## config.mk

```make
export PLATFORM = ihp-sg13g2
export DESIGN_NAME = dds_cmd_exec_flat
export DESIGN_NICKNAME = d
export VERILOG_FILES = /design/src/rtl/dds_cmd_pkg.sv /design/src/rtl/dds_cmd_exec_if.sv /design/src/rtl/spi_shift_tx.sv /design/src/rtl/dds_cmd_exec.sv /design/src/flat_wrapper.sv
export SDC_FILE = /design/constraint.sdc
export NUM_CORES = 1
export LEC_CHECK = 0
export BUFFER_PORTS_ARGS = -buffer_cell sg13g2_buf_2
export CAP_MARGIN = 20
export CORE_ASPECT_RATIO = 1.1
export CORE_UTILIZATION = 54
export DETAILED_ROUTE_END_ITERATION = 12
export PLACE_DENSITY = 0.86
export SLEW_MARGIN = 20
export SYNTH_ARGS = -nofsm -noshare
export SYNTH_HDL_FRONTEND = slang
export SYNTH_SLANG_ARGS = --single-unit
```

## constraint.sdc

```tcl
create_clock -name clk_i -period 3.4 [get_ports clk_i]
set_input_delay 0.68 -clock clk_i [delete_from_list [all_inputs] [get_ports clk_i]]
set_output_delay 0.68 -clock clk_i [all_outputs]
set_load 0.05 [all_outputs]
```

## src/rtl/dds_cmd_pkg.sv

```systemverilog
// Shared definitions for the DDS command executor: command codes, register
// addresses, serial frame geometry, FSM states and frame-building helpers.
package dds_cmd_pkg;

  localparam logic [3:0] CMD_NOP    = 4'h0;
  localparam logic [3:0] CMD_FTW    = 4'h1;
  localparam logic [3:0] CMD_POW    = 4'h2;
  localparam logic [3:0] CMD_ASF    = 4'h3;
  localparam logic [3:0] CMD_UPDATE = 4'h4;
  localparam logic [3:0] CMD_MRESET = 4'h5;

  localparam logic [4:0] ADDR_FTW = 5'h04;
  localparam logic [4:0] ADDR_POW = 5'h05;
  localparam logic [4:0] ADDR_ASF = 5'h06;

  // Longest frame is FTW: 8-bit instruction + 32 data bits.
  localparam int FRAME_W = 40;
  localparam int LEN_W   = 6;

  localparam logic [LEN_W-1:0] LEN_FTW = 6'd40;
  localparam logic [LEN_W-1:0] LEN_16  = 6'd24;

  typedef enum logic [2:0] {
    ST_IDLE,
    ST_SHIFT,
    ST_UPDATE,
    ST_MRESET,
    ST_DONE
  } state_e;

  // Frame is left-aligned so the shifter always sends from bit FRAME_W-1.
  function automatic logic [FRAME_W-1:0] build_frame(input logic [3:0]  cmd,
                                                      input logic [31:0] data);
    case (cmd)
      CMD_FTW: return {3'b000, ADDR_FTW, data};
      CMD_POW: return {3'b000, ADDR_POW, data[15:0], 16'h0000};
      CMD_ASF: return {3'b000, ADDR_ASF, 2'b00, data[13:0], 16'h0000};
      default: return '0;
    endcase
  endfunction

  function automatic logic [LEN_W-1:0] frame_len(input logic [3:0] cmd);
    case (cmd)
      CMD_FTW:          return LEN_FTW;
      CMD_POW, CMD_ASF: return LEN_16;
      default:          return '0;
    endcase
  endfunction

  function automatic logic cmd_known(input logic [3:0] cmd);
    return (cmd <= CMD_MRESET);
  endfunction

endpackage

```

## src/rtl/dds_cmd_exec_if.sv

```systemverilog
// Command handshake from the pulse sequencer plus the DDS serial/strobe pins.
interface dds_cmd_exec_if;

  logic [3:0]  ddscmd_i;
  logic [31:0] ddsdata_i;
  logic        ddscmd_trig_i;
  logic        ddsready_o;
  logic        dds_sclk_o;
  logic        dds_sdio_o;
  logic        dds_cs_n_o;
  logic        dds_ioupdate_o;
  logic        dds_mrst_o;
  logic        cmd_err_o;
  logic        overrun_o;

  modport master (
    output ddscmd_i, ddsdata_i, ddscmd_trig_i,
    input  ddsready_o, dds_sclk_o, dds_sdio_o, dds_cs_n_o,
    input  dds_ioupdate_o, dds_mrst_o, cmd_err_o, overrun_o
  );

  modport slave (
    input  ddscmd_i, ddsdata_i, ddscmd_trig_i,
    output ddsready_o, dds_sclk_o, dds_sdio_o, dds_cs_n_o,
    output dds_ioupdate_o, dds_mrst_o, cmd_err_o, overrun_o
  );

endinterface

```

## src/rtl/spi_shift_tx.sv

```systemverilog
// Mode-0 SPI serializer: shifts `len` bits MSB first, each bit CLK_DIV cycles
// low then CLK_DIV cycles high, followed by a CLK_DIV-cycle low tail.
module spi_shift_tx
  import dds_cmd_pkg::*;
#(
  parameter int CLK_DIV = 2
) (
  input  logic               clk,
  input  logic               rst,
  input  logic               load,
  input  logic [FRAME_W-1:0] word,
  input  logic [LEN_W-1:0]   len,
  output logic               busy,
  output logic               done,
  output logic               sclk,
  output logic               sdio
);

  localparam logic [7:0] DIV_LAST = 8'(CLK_DIV - 1);

  logic               busy_q;
  logic               sclk_q;
  logic               tail_q;
  logic [LEN_W-1:0]   bit_cnt;
  logic [7:0]         div_cnt;
  logic [FRAME_W-1:0] sreg;
  logic               half_end;

  assign half_end = (div_cnt == DIV_LAST);

  always_ff @(posedge clk) begin
    if (rst) begin
      busy_q  <= 1'b0;
      sclk_q  <= 1'b0;
      tail_q  <= 1'b0;
      bit_cnt <= '0;
      div_cnt <= '0;
    end else if (!busy_q) begin
      if (load) begin
        busy_q  <= 1'b1;
        sclk_q  <= 1'b0;
        tail_q  <= 1'b0;
        bit_cnt <= len - LEN_W'(1);
        div_cnt <= '0;
      end
    end else if (!half_end) begin
      div_cnt <= div_cnt + 8'd1;
    end else begin
      div_cnt <= '0;
      if (tail_q) begin
        busy_q <= 1'b0;
        tail_q <= 1'b0;
      end else if (!sclk_q) begin
        sclk_q <= 1'b1;
      end else begin
        sclk_q <= 1'b0;
        if (bit_cnt == '0) tail_q  <= 1'b1;
        else               bit_cnt <= bit_cnt - LEN_W'(1);
      end
    end
  end

  // Data advances on the SCLK falling edge so SDIO is stable while SCLK is high.
  always_ff @(posedge clk) begin
    if (load && !busy_q)
      sreg <= word;
    else if (busy_q && half_end && sclk_q && !tail_q)
      sreg <= {sreg[FRAME_W-2:0], 1'b0};
  end

  assign busy = busy_q;
  assign done = busy_q & tail_q & half_end;
  assign sclk = sclk_q;
  assign sdio = busy_q & ~tail_q & sreg[FRAME_W-1];

endmodule

```

## src/rtl/dds_cmd_exec.sv

```systemverilog
// DDS command executor: accepts sequencer commands and turns them into SPI
// register writes, IO_UPDATE strobes or master-reset pulses.
module dds_cmd_exec
  import dds_cmd_pkg::*;
#(
  parameter int CLK_DIV   = 2,
  parameter int IOUPD_LEN = 4,
  parameter int MRST_LEN  = 8
) (
  input  logic           clk_i,
  input  logic           reset_i,
  dds_cmd_exec_if.slave  bus
);

  localparam int CNT_W = 16;

  state_e             state;
  state_e             state_nxt;
  logic [CNT_W-1:0]   cnt;
  logic [CNT_W-1:0]   cnt_nxt;
  logic               accept;
  logic               spi_load;
  logic               spi_busy;
  logic               spi_done;
  logic               spi_sclk;
  logic               spi_sdio;
  logic               ready_q;
  logic               ioupd_q;
  logic               mrst_q;
  logic               err_q;
  logic               ovr_q;

  assign accept = bus.ddscmd_trig_i && (state == ST_IDLE);

  always_comb begin
    state_nxt = state;
    cnt_nxt   = cnt;
    spi_load  = 1'b0;
    unique case (state)
      ST_IDLE: begin
        if (accept) begin
          case (bus.ddscmd_i)
            CMD_FTW, CMD_POW, CMD_ASF: begin
              state_nxt = ST_SHIFT;
              spi_load  = 1'b1;
            end
            CMD_UPDATE: begin
              state_nxt = ST_UPDATE;
              cnt_nxt   = '0;
            end
            CMD_MRESET: begin
              state_nxt = ST_MRESET;
              cnt_nxt   = '0;
            end
            default: state_nxt = ST_DONE;
          endcase
        end
      end
      ST_SHIFT: begin
        if (spi_done) begin
          state_nxt = ST_UPDATE;
          cnt_nxt   = '0;
        end
      end
      ST_UPDATE: begin
        if (cnt == CNT_W'(IOUPD_LEN - 1)) state_nxt = ST_DONE;
        else                              cnt_nxt   = cnt + CNT_W'(1);
      end
      ST_MRESET: begin
        if (cnt == CNT_W'(MRST_LEN - 1)) state_nxt = ST_DONE;
        else                             cnt_nxt   = cnt + CNT_W'(1);
      end
      ST_DONE:  state_nxt = ST_IDLE;
      default:  state_nxt = ST_IDLE;
    endcase
  end

  // Strobe outputs are registered from the next state so they stay glitch-free.
  always_ff @(posedge clk_i) begin
    if (reset_i) begin
      state   <= ST_IDLE;
      cnt     <= '0;
      ready_q <= 1'b1;
      ioupd_q <= 1'b0;
      mrst_q  <= 1'b0;
      err_q   <= 1'b0;
      ovr_q   <= 1'b0;
    end else begin
      state   <= state_nxt;
      cnt     <= cnt_nxt;
      ready_q <= (state_nxt == ST_IDLE);
      ioupd_q <= (state_nxt == ST_UPDATE);
      mrst_q  <= (state_nxt == ST_MRESET);
      err_q   <= accept && !cmd_known(bus.ddscmd_i);
      ovr_q   <= bus.ddscmd_trig_i && (state != ST_IDLE);
    end
  end

  spi_shift_tx #(
    .CLK_DIV (CLK_DIV)
  ) u_spi (
    .clk  (clk_i),
    .rst  (reset_i),
    .load (spi_load),
    .word (build_frame(bus.ddscmd_i, bus.ddsdata_i)),
    .len  (frame_len(bus.ddscmd_i)),
    .busy (spi_busy),
    .done (spi_done),
    .sclk (spi_sclk),
    .sdio (spi_sdio)
  );

  assign bus.ddsready_o     = ready_q;
  assign bus.dds_sclk_o     = spi_sclk;
  assign bus.dds_sdio_o     = spi_sdio;
  assign bus.dds_cs_n_o     = ~spi_busy;
  assign bus.dds_ioupdate_o = ioupd_q;
  assign bus.dds_mrst_o     = mrst_q;
  assign bus.cmd_err_o      = err_q;
  assign bus.overrun_o      = ovr_q;

endmodule

```

## src/flat_wrapper.sv

```systemverilog
// flat-port wrapper written by rule: the top's interface ports become plain ports
module dds_cmd_exec_flat import dds_cmd_pkg::*;
#(
  parameter int CLK_DIV   = 2,
  parameter int IOUPD_LEN = 4,
  parameter int MRST_LEN  = 8
)
  (clk_i, reset_i, bus_ddscmd_i, bus_ddsdata_i, bus_ddscmd_trig_i, bus_ddsready_o, bus_dds_sclk_o, bus_dds_sdio_o, bus_dds_cs_n_o, bus_dds_ioupdate_o, bus_dds_mrst_o, bus_cmd_err_o, bus_overrun_o);
  dds_cmd_exec_if bus_i ();
  input  logic clk_i;
  input  logic reset_i;
  input wire logic [$bits(bus_i.ddscmd_i)-1:0] bus_ddscmd_i;
  input wire logic [$bits(bus_i.ddsdata_i)-1:0] bus_ddsdata_i;
  input wire logic [$bits(bus_i.ddscmd_trig_i)-1:0] bus_ddscmd_trig_i;
  output wire logic [$bits(bus_i.ddsready_o)-1:0] bus_ddsready_o;
  output wire logic [$bits(bus_i.dds_sclk_o)-1:0] bus_dds_sclk_o;
  output wire logic [$bits(bus_i.dds_sdio_o)-1:0] bus_dds_sdio_o;
  output wire logic [$bits(bus_i.dds_cs_n_o)-1:0] bus_dds_cs_n_o;
  output wire logic [$bits(bus_i.dds_ioupdate_o)-1:0] bus_dds_ioupdate_o;
  output wire logic [$bits(bus_i.dds_mrst_o)-1:0] bus_dds_mrst_o;
  output wire logic [$bits(bus_i.cmd_err_o)-1:0] bus_cmd_err_o;
  output wire logic [$bits(bus_i.overrun_o)-1:0] bus_overrun_o;
  assign bus_i.ddscmd_i = bus_ddscmd_i;
  assign bus_i.ddsdata_i = bus_ddsdata_i;
  assign bus_i.ddscmd_trig_i = bus_ddscmd_trig_i;
  assign bus_ddsready_o = bus_i.ddsready_o;
  assign bus_dds_sclk_o = bus_i.dds_sclk_o;
  assign bus_dds_sdio_o = bus_i.dds_sdio_o;
  assign bus_dds_cs_n_o = bus_i.dds_cs_n_o;
  assign bus_dds_ioupdate_o = bus_i.dds_ioupdate_o;
  assign bus_dds_mrst_o = bus_i.dds_mrst_o;
  assign bus_cmd_err_o = bus_i.cmd_err_o;
  assign bus_overrun_o = bus_i.overrun_o;
  dds_cmd_exec #(.CLK_DIV(CLK_DIV), .IOUPD_LEN(IOUPD_LEN), .MRST_LEN(MRST_LEN)) u_core (.clk_i(clk_i), .reset_i(reset_i), .bus(bus_i));
endmodule
```

==> flow_metrics.py <==
metrics = {
    "power": {
        "peakVddDrop_mv": 3.897,
        "pwr_density_cell_nw_per_um2": 241.6,
        "p_leak_nw": 402.8,
    },
    "clock_tree": {
        "hold_buffers": 0,
        "cts_buffers": 17,
        "clk_transition_reported_paths_ns": 0.03,
        "cts_resized": 0,
        "cts-root-buf": "buf_4",
        "postCtsSetupRepairBufs": 0,
        "tritoncts": "built",
        "clockBufferDepth": 2,
        "clk_latency_ns": 0.33,
        "ctsHtreeMaxLevel": 4,
        "clock-sinks": 81,
    },
    "timing": {
        "fin_skew_ns": 0.003630,
        "tightest_slew_ns": 0.3852,
        "fmax_mhz": 517.4,
        "drv_fanout": 1,
        "period_minus_slack_ns": 1.933,
        "setup_viol": 0,
        "final_hold_viol_count": 0,
        "grt_setup_unrepaired": "no",
        "tns_ns": 0,
        "maxSlewViolCount": 0,
        "relSlewSlack": 0.8464,
        "period_share": 0.5685,
        "whs_ns": 0.2990,
    },
    "synth": {
        "ys.flop_type": "dfrbpq_1",
        "yosys-top-cells-count": "dfrbpq_1 (81), nand2_1 (76), o21ai_1 (48), nor2_1 (41), a21oi_1 (39)",
        "synth_cell_types": 34,
        "ys_seq_elements": 81,
        "synth_area_leaders": "dfrbpq_1 (47%), mux2_1 (8.0%), nand2_1 (6.6%)",
        "yosysMostFrequentCell": "dfrbpq_1",
        "ys_seq_area_frac": 0.4748,
        "synthCells": 504,
        "syn_area_per_cell_um2": 16.58,
        "ys_warn_count": 1,
        "synth_top_cell_area_share": 0.4748,
        "mappedNetlistArea_um2": 8357,
        "yosysTopAreaCell": "dfrbpq_1",
    },
    "route": {
        "wl_metal2_mm": 8.040,
        "route.metal3.wl_mm": 5.650,
        "drt-total-wl_mm": 14.24,
        "firstDrtPassIters": 4,
        "metal4_length_um": 547,
        "drc": 0,
        "wl_per_cell_um": 21.77,
        "dr_total_vias": 3778,
        "viasPerCell": 5.777,
        "drtIter0Drc": 249,
        "antenna_left": 0,
    },
    "critical_path": {
        "path_max_fanout": 8,
        "crit_required_ns": 3.60,
        "worstRegToRegCells": 8,
        "critPathCaptureType": "flip-flop",
        "start_kind": "primary input",
        "critPathArrivalTime_ns": 2.13,
        "critical_path_class": "in -> reg",
    },
    "finish": {
        "diodes": 0,
        "stdcell_count": 654,
        "final_layout_size_suffix_gt1_frac": 0.1101,
        "final_util": 0.6254,
        "fin_nets": 680,
        "syn_to_final_growth_pct": 13.57,
        "ff_latch_area_um2": 3968,
        "fill_cells": 776,
        "multi_input_comb_area_um2": 3734,
    },
    "global_route": {
        "first_global_vias": 3760,
        "use_metal3": 0.1102,
        "top_usage_layer": "Metal2",
        "gr-usage-metal4": 0,
        "overflow": 0,
        "antenna_found_initial": 0,
        "grt_max_degree": 17,
        "metal2_usage": 0.2247,
        "grt_pass1_wl_mm": 23.22,
        "grt_usage": 0.07972,
    },
    "floorplanning": {
        "ios": 47,
        "coreArea_um2": 15180,
        "initial_core_util": 0.5507,
        "fp.dieW_um": 153.6,
        "die_h_um": 165.5,
        "nWellTaps": 0,
        "row_count": 34,
        "die_area_um2": 25420,
    },
    "place": {
        "placedCellCount": 622,
        "io_buffers": 46,
        "hpwl_mm": 11.36,
        "globalplace.congestion": 0.5068,
    },
    "run_status": {
        "violations": "fanout limit",
        "outcome": "finished with violations",
    },
    "flow_run": {
        "maxCapViolations": 0,
    },
    "min_path": {
        "worstHoldPathType": "reg -> reg",
        "hold_depth": 2,
    },
}
-- sequential cells by signal, indices dropped and copies added, names as in the netlist, 3 cells and up --
| name | count |
|---|---|
| u_core.u_spi.bit_cnt | 6 |
| u_core.u_spi.div_cnt | 8 |
| u_core.state | 3 |
| u_core.u_spi.sreg | 40 |
| u_core.cnt | 16 |
-- routing by layer --
metal | vias up | share of wire
Metal5 | - | 0
Metal1 | 1989 | -
Metal2 | 1660 | 0.56
Metal3 | 129 | 0.40
Metal4 | 0 | 0.038
-- critical path: stages --
cell     delay, ns
buf_2         0.07
nor2_1        0.14
nand4_1       0.32
nor2_1        0.31
buf_1         0.23
buf_1         0.20
nor2_1        0.08
o21ai_1       0.10
-- placed cells by master (no fill, tap or decap), drive strengths merged, types with 7 or more instances in the layout --
master / count
a21oi: 39
and2: 16
buf: 96
dfrbpq: 81
inv: 28
mux2: 37
nand2: 76
nand2b: 9
nand3: 17
nand4: 10
nor2: 44
nor2b: 7
nor3: 11
nor4: 10
o21ai: 48
tiehi: 81
xor2: 12
-- path summary, 6_finish.rpt --
path / slack, ns / end / startpoint
setup / recovery: 1.47 / u_core.u_spi.sreg[23] / bus_ddscmd_i[2]
hold / removal: 0.30 / u_core.u_spi.sreg[39] / u_core.u_spi.sreg[38]
setup reg to reg: 1.48 / u_core.u_spi.sreg[21] / u_core.u_spi.div_cnt[3]
hold reg to reg: 0.30 / u_core.u_spi.sreg[39] / u_core.u_spi.sreg[38]
-- metrics by stage --
step / power (mW) / area, µm² / setup slack [ns]
final: 2.293 / 9491 / 1.467
after floorplan: 1.613 / 8938 / 1.762
after CTS: 2.305 / 9491 / 1.467
after detailed placement: 1.676 / 9018 / 1.144
after global routing: 2.386 / 9491 / 1.317
after global placement: 1.660 / 9018 / 1.219
-- cell families after synthesis --
group / synth area share
flops: 0.4748
compound gates: 0.1124
other cells: 0.0008684
buf+inv: 0.07751
xor+xnor: 0.02605
mux: 0.08033
simple gates: 0.2280
-- power by group --
group / total, mW / internal, mW / switching [mW]
clock network: 0.625 / 0.368 / 0.257
registers: 1.46 / 1.42 / 0.0394
logic: 0.213 / 0.0998 / 0.113
-- final cells by class --
class	instances	share of cell area
inverters	13	0.007456
flip-flops and latches	81	0.4181
tie cells	81	0.06194
multi-input cells	368	0.3934
clock inverters	15	0.008603
clock buffers	17	0.04129
repair buffers	79	0.06920
Note: power is estimated with default switching activity, not from simulation.
